`config.mk`:
```
export PLATFORM = ihp-sg13g2
export DESIGN_NAME = alu_sequencer
export DESIGN_NICKNAME = d
export VERILOG_FILES = /design/src/rtl/alu_sequencer.sv
export SDC_FILE = /design/constraint.sdc
export NUM_CORES = 1
export LEC_CHECK = 0
export BUFFER_PORTS_ARGS = -buffer_cell sg13g2_buf_2
export CAP_MARGIN = 15
export CORE_MARGIN = 22
export CORE_UTILIZATION = 56
export CTS_CLUSTER_SIZE = 4
export DETAILED_ROUTE_END_ITERATION = 6
export PLACE_DENSITY = 0.87
export SLEW_MARGIN = 40
export SYNTH_ARGS = -nofsm -noshare
export SYNTH_HDL_FRONTEND = slang
export SYNTH_SLANG_ARGS = --single-unit
```
`constraint.sdc`:
```
create_clock -name clk_i -period 6.4 [get_ports clk_i]
set_input_delay 0.96 -clock clk_i [delete_from_list [all_inputs] [get_ports clk_i]]
set_output_delay 0.96 -clock clk_i [all_outputs]
set_load 0.005 [all_outputs]
```
`src/rtl/alu_sequencer.sv`:
```
// alu_sequencer: sequences one ALU operation per request (two ALU cycles for funnel shift) and returns a held response
// Ports:
//   clk_i, rst_i                    clock, async active-high reset
//   req_valid_i/req_ready_o         request handshake; req_op_i, req_a_i, req_b_i, req_c_i operator and operands
//   alu_*_o / alu_*_i               drive an external ALU and take back its result and comparison bit
//   rsp_valid_o/rsp_ready_i         response handshake; rsp_result_o, rsp_cmp_o, rsp_illegal_o response payload
//   retired_cnt_o                   count of completed response handshakes (wraps)
package ibex_pkg;
  typedef enum logic [6:0] {
    ALU_ADD = 7'd0,
    ALU_SUB = 7'd1,
    ALU_XOR = 7'd2,
    ALU_OR  = 7'd3,
    ALU_AND = 7'd4,
    ALU_SRA = 7'd8,
    ALU_SRL = 7'd9,
    ALU_SLL = 7'd10,
    ALU_LT  = 7'd25,
    ALU_LTU = 7'd26,
    ALU_GE  = 7'd27,
    ALU_GEU = 7'd28,
    ALU_EQ  = 7'd29,
    ALU_NE  = 7'd30,
    ALU_FSL = 7'd40,
    ALU_FSR = 7'd41
  } alu_op_e;
endpackage

module alu_sequencer #(
  parameter bit MultiCycleFsl = 1'b1
) (
  input  logic               clk_i,
  input  logic               rst_i,
  input  logic               req_valid_i,
  output logic               req_ready_o,
  input  ibex_pkg::alu_op_e  req_op_i,
  input  logic [31:0]        req_a_i,
  input  logic [31:0]        req_b_i,
  input  logic [31:0]        req_c_i,
  output ibex_pkg::alu_op_e  alu_operator_o,
  output logic [31:0]        alu_operand_a_o,
  output logic [31:0]        alu_operand_b_o,
  output logic               alu_instr_first_cycle_o,
  input  logic [31:0]        alu_result_i,
  input  logic               alu_comparison_result_i,
  output logic               rsp_valid_o,
  input  logic               rsp_ready_i,
  output logic [31:0]        rsp_result_o,
  output logic               rsp_cmp_o,
  output logic               rsp_illegal_o,
  output logic [15:0]        retired_cnt_o
);
  import ibex_pkg::*;
  typedef enum logic [1:0] {IDLE, EXEC1, EXEC2, RESP} state_e;
  state_e      state_q, state_d;
  alu_op_e     op_q, op_d;
  logic [31:0] a_q, a_d, b_q, b_d, c_q, c_d, imd_q, imd_d, res_q, res_d;
  logic        cmp_q, cmp_d, ill_q, ill_d;
  logic [15:0] cnt_q, cnt_d;
  logic        accept, retire, legal, two_cycle;
  assign legal     = op_q inside {ALU_AND, ALU_ADD, ALU_SLL, ALU_SRL, ALU_GE, ALU_FSL};
  assign two_cycle = MultiCycleFsl && (op_q == ALU_FSL);
  assign retire    = (state_q == RESP) && rsp_ready_i;
  // ready in RESP follows rsp_ready_i so a new request can be taken on the handshake edge
  assign req_ready_o = (state_q == IDLE) || retire;
  assign accept      = req_valid_i && req_ready_o;
  always_ff @(posedge clk_i or posedge rst_i) begin
    if (rst_i) begin
      state_q <= IDLE;
      op_q    <= ALU_ADD;
      a_q     <= 32'h0;
      b_q     <= 32'h0;
      c_q     <= 32'h0;
      imd_q   <= 32'h0;
      res_q   <= 32'h0;
      cmp_q   <= 1'b0;
      ill_q   <= 1'b0;
      cnt_q   <= 16'h0;
    end else begin
      state_q <= state_d;
      op_q    <= op_d;
      a_q     <= a_d;
      b_q     <= b_d;
      c_q     <= c_d;
      imd_q   <= imd_d;
      res_q   <= res_d;
      cmp_q   <= cmp_d;
      ill_q   <= ill_d;
      cnt_q   <= cnt_d;
    end
  end
  always_comb begin
    state_d = state_q;
    case (state_q)
      IDLE:    state_d = accept ? EXEC1 : IDLE;
      EXEC1:   state_d = two_cycle ? EXEC2 : RESP;
      EXEC2:   state_d = RESP;
      RESP:    state_d = retire ? (accept ? EXEC1 : IDLE) : RESP;
      default: state_d = IDLE;
    endcase
  end
  always_comb begin
    op_d  = accept ? req_op_i : op_q;
    a_d   = accept ? req_a_i : a_q;
    b_d   = accept ? req_b_i : b_q;
    c_d   = accept ? req_c_i : c_q;
    imd_d = (state_q == EXEC1 && two_cycle) ? alu_result_i : imd_q;
    res_d = res_q;
    cmp_d = cmp_q;
    ill_d = ill_q;
    // illegal operators finish in one cycle with a zeroed payload
    if (state_q == EXEC1 && !two_cycle) begin
      res_d = legal ? alu_result_i : 32'h0;
      cmp_d = legal && alu_comparison_result_i;
      ill_d = !legal;
    end else if (state_q == EXEC2) begin
      res_d = imd_q | alu_result_i;
      cmp_d = alu_comparison_result_i;
      ill_d = 1'b0;
    end
    cnt_d = retire ? cnt_q + 16'd1 : cnt_q;
  end
  always_comb begin
    alu_operator_o          = (state_q == EXEC1) ? op_q : (state_q == EXEC2) ? ALU_FSL : ALU_ADD;
    alu_operand_a_o         = (state_q == EXEC1) ? a_q : (state_q == EXEC2) ? c_q : 32'h0;
    alu_operand_b_o         = (state_q == EXEC1 || state_q == EXEC2) ? b_q : 32'h0;
    alu_instr_first_cycle_o = (state_q == EXEC1);
    rsp_valid_o             = (state_q == RESP);
    rsp_result_o            = res_q;
    rsp_cmp_o               = cmp_q;
    rsp_illegal_o           = ill_q;
    retired_cnt_o           = cnt_q;
  end
endmodule

```
==> results.sh, run 1 <==
export IMPL_vias=6193
export IMPL_synthSimpleGateAreaFrac_pct=10.51
export IMPL_hp_class="flop to flop"
export IMPL_postCtsHoldBufs=0
export IMPL_whs_ns=0.2876
export IMPL_syn_cell_area_um2=15070
export IMPL_path_clk_slew_ns=0.03
export IMPL_drv_cap=0
export IMPL_crit_type="flop to output port"
export IMPL_dieArea_um2=43280
export IMPL_hold_violations=0
export IMPL_nets=1170
export IMPL_clk_latency_ns=0.37
export IMPL_rsz0062_at_grt="no"
export IMPL_cts_sinks=187
export IMPL_io_buffers=263
export IMPL_synth_compound_area_share_pct=4.989
export IMPL_synth_seq_cells=187
export IMPL_power_density_nw_per_um2=218.5
export IMPL_synth_xor_area_share_pct=1.638
export IMPL_drv_fanout=1
export IMPL_chipWidth_um=208.0
export IMPL_violations="fanout limit"
export IMPL_grt_overflow_total=0
export IMPL_synth_comb_area_leader="multiplexers"
export IMPL_grt_pass1_vias=6583
export IMPL_critPathMaxFanout=8
export IMPL_wl_um=32280
export IMPL_cp_end_kind="output port"
export IMPL_cts_setup_buffers=0
export IMPL_syn_inst=681
export IMPL_grt_pass1_wl_um=47670
export IMPL_syn_area_per_cell_um2=22.13
export IMPL_timing_fmax_mhz=360.7
export IMPL_cts_buffers=49
export IMPL_tns_ns=0
export IMPL_slew_headroom_pct=71.44
export IMPL_cp_slowest_cell="dfrbpq_1"
export IMPL_finClkSkew_ns=0.004549
export IMPL_r2r_end="rsp_result_o[2]"
export IMPL_leakage_nw=639.7
export IMPL_hold_start="retired_cnt_o[4]"
export IMPL_power_mw=4.153
export IMPL_ys_seq_area_share_pct=60.80
export IMPL_finalMaxSlewViolations=0
export IMPL_cts_resized=0
export IMPL_crit_required_ns=5.44
export IMPL_rr_startpoint="state_q[0]"
export IMPL_tap_cells=0
export IMPL_gp_congestion=0.6232
export IMPL_critical_path_cell_chain="buf_1 > nand2b_2 > inv_1 > buf_1 > buf_1 > buf_1 > a22oi_1 > inv_1 > buf_2"
export IMPL_ant_nets=0
export IMPL_cts_tree="done"
export IMPL_layout_drive_gt1_share_pct=30.40
export IMPL_synth_warnings=1
export IMPL_layout_common_cells="263 x buf_2, 187 x dfrbpq_1, 137 x mux2_1, 88 x buf_1, 46 x inv_1"
export IMPL_tightest_slew_ns=0.7162
export IMPL_cts_buffer_depth=3
export IMPL_peakVddDrop_uv=3709
export IMPL_arrival_ns=1.81
export IMPL_vias_per_cell=5.995
export IMPL_whs_path_depth=1
export IMPL_start_util_pct=56.64
export IMPL_fin_crit_ns=2.773
export IMPL_clockRootBuffer="buf_8"
export IMPL_grtUsageTotal_pct=9.886
export IMPL_crit_top_cell="buf_1"
export IMPL_synthMuxAreaShare_pct=16.50
export IMPL_setup_viol=0
export IMPL_r2r_cells=10
export IMPL_post_dp_hpwl_um=26150
export IMPL_core_um2=26600
export IMPL_ys_flop_type="dfrbpq_1"
export IMPL_grt_max_degree=17
export IMPL_slowest_delay_ns=0.21
export IMPL_cp_start_kind="flop"
export IMPL_drt_pass1_iterations=4
export IMPL_post_drt_wl_per_cell_um=31.25
export IMPL_antenna_cells=0
export IMPL_reg2reg_setup_slack_ns=4.36
export IMPL_antenna_found_initial=0
export IMPL_fin_cells=1033
export IMPL_drc=0
export IMPL_synth_cell_types=30
export IMPL_drt_iter0_drc=274
export IMPL_run_status="complete, but fails checks"
export IMPL_final_common_cell="buf_2"
export IMPL_fin_crit_sh_pct=43.32
export IMPL_die_h_um=208.0
export IMPL_hold_path_end="retired_cnt_o[4]"
export IMPL_htreeDepth=5
export IMPL_syn_num_nets=821
export IMPL_ios=264
export IMPL_dp_cells=979
export IMPL_syn2layout_area_growth_pct=26.15
export IMPL_rows=43
power breakdown:
group	internal [mW]	total, mW	switching [mW]
clock	0.744	1.10	0.354
sequential	2.16	2.33	0.163
combinational	0.417	0.726	0.309
final cells by class:
type	instances	area (um^2)
clock buffer	49	1504
clock inverter	5	27.22
fill	1104	7595
inverter	41	223.2
multi-input combinational	400	5069
sequential	187	9161
timing repair buffer	351	3025
through the flow:
step	area, um^2	setup WS (ns)	util [%]
after floorplan	15070	2.059	-
after global placement	17480	3.888	65.70
after detailed placement	17480	3.858	65.70
after CTS	19010	3.635	71.45
after global routing	19010	3.472	71.45
final	19010	3.627	71.45
cell usage after synthesis, types with 4 or more instances:
master    instances  area, um^2
dfrbpq_1        187        9161
mux2_1          137        2486
inv_1            41       223.2
and2_1           39       353.8
nor2_1           35       254.0
a21oi_1          33       299.4
nor3_1           33       299.4
a22oi_1          32       347.2
nor4_1           32       348.4
buf_2            25       226.8
buf_1            18       130.6
xnor2_1          14       203.2
nand2_1          10       72.58
buf_8             9       212.3
nand3_1           8       72.58
o21ai_1           4       36.29
how the worst max path moves through the flow:
stage,from,endpoint
after CTS,state_q[0],alu_operand_a_o[2]
after floorplan,rst_i,a_q[0]
after global placement,rsp_ready_i,a_q[22]
final,state_q[0],alu_operand_a_o[2]
after detailed placement,rsp_ready_i,a_q[21]
after global routing,state_q[0],alu_operand_a_o[2]
critical path: cells and delay by family, from the launching register on:
family                 cells  cell delay [ns]
AO/OA/AOI/OAI              1             0.13
flip-flops                 1             0.21
AND/OR/NAND/NOR            1             0.11
buffers and inverters      7             1.00
cells by family (layout without fill, tap and decap cells):
| family | after synthesis | count (layout) |
|---|---|---|
| DFF | 187 | 187 |
| buffers and inverters | 94 | 446 |
| muxes | 137 | 137 |
| xor gates and xnor gates | 17 | 17 |
| AOI/OAI and AO/OA | 74 | 74 |
| and+or+nand+nor | 172 | 172 |
state kept, by name, summed over array words and instances, names as in the netlist:
register / cells
a_q: 32
b_q: 32
c_q: 32
imd_q: 32
op_q: 7
retired_cnt_o: 16
rsp_cmp_o: 1
rsp_illegal_o: 1
rsp_result_o: 32
state_q: 2
per-layer routing:
metal   wire length [um]  vias to the layer above  GRT usage [%]
Metal1                 -                     3238              -
Metal4               523                        0        0.04153
Metal2             17250                     2850          24.63
Metal5                 0                        -              0
Metal3             14510                      105          15.86
(Power assumes the default switching activity.)
==> run 2, diff against run 1 <==
ABC_AREA = 1   (was unset)
CORE_UTILIZATION = 52   (was 56)
PLACE_DENSITY = 0.81   (was 0.87)
clock period = 2.56 ns   (was 6.4 ns; I/O delays follow)
==> results.sh, run 2 <==
export IMPL_run_status="complete, but fails checks"
export IMPL_violations="fanout limit"
export IMPL_cp_start_kind="flop"
export IMPL_io_buffers=263
export IMPL_cts_resized=0
export IMPL_final_cell_area_um2=19150
export IMPL_power_mw=11.02
export IMPL_layout_drive_gt1_share_pct=27.39
export IMPL_grt_overflow_total=0
export IMPL_ys_seq_area_share_pct=61.01
export IMPL_tightest_slew_ns=0.4182
export IMPL_hp_class="input pin to flop"
export IMPL_syn_area_per_cell_um2=18.40
export IMPL_crit_type="flop to output port"
export IMPL_chipWidth_um=213.9
export IMPL_metal2_length_um=16980
export IMPL_ys_top_cells_by_area="dfrbpq_1 61%, mux2_1 8.2%, a21oi_1 6.3%, nor2_1 5.3%, o21ai_1 4.1%"
export IMPL_htreeDepth=5
export IMPL_netlist_area_leader_share_pct=61.01
export IMPL_crit_required_ns=2.18
export IMPL_drv_cap=0
export IMPL_postLayoutCoreUtil_pct=67.95
export IMPL_nets=1320
export IMPL_drc=0
export IMPL_ys_flop_type="dfrbpq_1"
export IMPL_power_density_nw_per_um2=575.3
export IMPL_fin_crit_ns=2.333
export IMPL_whs_ns=0.1916
export IMPL_cts_sinks=187
export IMPL_finalMaxSlewViolations=0
export IMPL_cts_buffers=49
export IMPL_tap_cells=0
export IMPL_leakage_nw=712.6
export IMPL_tns_ns=0
export IMPL_syn_inst=816
export IMPL_critPathMaxFanout=8
export IMPL_post_dp_hpwl_um=26880
export IMPL_hold_violations=0
export IMPL_post_drt_wl_per_cell_um=28.17
export IMPL_fin_crit_sh_pct=91.12
export IMPL_vias_per_cell=5.572
export IMPL_die_h_um=213.9
export IMPL_wl_um=33330
export IMPL_syn_num_nets=956
export IMPL_grt_pass1_wl_um=49590
export IMPL_path_clk_slew_ns=0.03
export IMPL_synth_top_cell_by_area="dfrbpq_1"
export IMPL_cts_tree="done"
export IMPL_finClkSkew_ns=0.007125
export IMPL_post_synth_most_frequent_cells="187 x dfrbpq_1, 110 x nor2_1, 104 x a21oi_1"
export IMPL_syn2layout_area_growth_pct=27.53
export IMPL_num_fill_cells=1310
export IMPL_gp_congestion=0.6129
export IMPL_syn_cell_area_um2=15020
export IMPL_synth_warnings=1
export IMPL_postCtsHoldBufs=0
export IMPL_drt_iter0_drc=250
export IMPL_grt_max_degree=17
export IMPL_clk_latency_ns=0.37
export IMPL_rows=44
export IMPL_cts_buffer_depth=3
export IMPL_grt_pass1_vias=6939
export IMPL_peakVddDrop_uv=5426
export IMPL_synth_cell_types=24
export IMPL_synth_seq_cells=187
export IMPL_clockRootBuffer="buf_8"
export IMPL_vias=6592
export IMPL_drt_pass1_iterations=4
export IMPL_core_um2=28180
export IMPL_whs_path_depth=3
export IMPL_placed_area_um2=17620
export IMPL_cp_end_kind="output port"
export IMPL_ant_nets=0
export IMPL_multiInputGateArea_um2=4877
export IMPL_cts_setup_buffers=0
export IMPL_antenna_cells=0
export IMPL_dieArea_um2=45770
export IMPL_grtUsageTotal_pct=9.638
export IMPL_seqCellArea_um2=9161
export IMPL_synth_most_common_cell="dfrbpq_1"
export IMPL_layout_common_cells="267 x buf_2, 187 x dfrbpq_1, 110 x nor2_1, 104 x a21oi_1, 93 x buf_1"
export IMPL_final_common_cell="buf_2"
export IMPL_antenna_found_initial=0
export IMPL_start_util_pct=53.28
export IMPL_drv_fanout=1
export IMPL_setup_viol=0
export IMPL_ios=264
export IMPL_slew_headroom_pct=83.32
export IMPL_r2r_cells=11
export IMPL_timing_fmax_mhz=428.7
export IMPL_rsz0062_at_grt="no"
export IMPL_wl_metal4_um=515
export IMPL_arrival_ns=1.95
export IMPL_wl_metal3_um=15840
==> run 2: cell types whose count changed in the layout (fill, tap and decap cells not counted), sizes merged, moves of 32 or more <==
cell   delta
nand2    +65
a21oi    +71
o21ai    +64
and2     -39
a22oi    -32
mux2     -69
nor2     +77
inv      +46
==> run 2: area by class of cell <==
class	count	area share, %
multi-input cells	495	25.47
inverters	87	2.520
clock buffers	49	7.855
repair buffers	360	16.17
flip-flops and latches	187	47.84
clock inverters	5	0.1421
==> run 2: metal layers <==
metal   track usage [%]  vias to the layer above  share of wire (%)
Metal1                -                     3523                  -
Metal2            22.49                     2988                 51
Metal3            16.41                       81                 48
Metal4           0.3334                        0                1.5
Metal5                0                        -                  0
==> run 2: path summary, 6_finish.rpt <==
path                                   start                   to  slack [ns]
setup / recovery                  state_q[0]  alu_operand_a_o[17]        0.23
hold / removal                    req_b_i[8]               b_q[8]        0.19
setup reg to reg                  state_q[0]     rsp_result_o[28]        0.57
hold reg to reg            retired_cnt_o[15]    retired_cnt_o[15]        0.28
max in group asynchronous              rst_i               c_q[2]        1.55
min in group asynchronous              rst_i      rsp_result_o[3]        0.30
==> run 2: where the power goes <==
part	total, mW	switching (mW)	internal, mW
Sequential	5.84	0.332	5.51
Clock	2.75	0.890	1.86
Combinational	2.43	1.32	1.11
==> run 2: worst max-delay path, stage by stage (launching register included) <==
cell	delay, ns
dfrbpq_1	0.21
inv_1	0.04
nor2_1	0.32
buf_1	0.24
buf_1	0.16
buf_1	0.18
buf_1	0.18
nand2_1	0.07
o21ai_1	0.05
buf_2	0.11
==> run 2: kinds of logic after synthesis <==
family	after synthesis	synth area share, %
compound gates	174	10.56
mux	68	8.217
simple gates	241	12.54
flops	187	61.01
xor+xnor	12	1.160
buf+inv	134	6.513
==> run 2: stage by stage <==
step | setup WS (ns) | std cells
after floorplan | 0.3552 | 816
after global placement | 0.5970 | 1129
after detailed placement | 0.5377 | 1129
after CTS | 0.1700 | 1183
after global routing | 0.003591 | 1183
final | 0.2272 | 1183
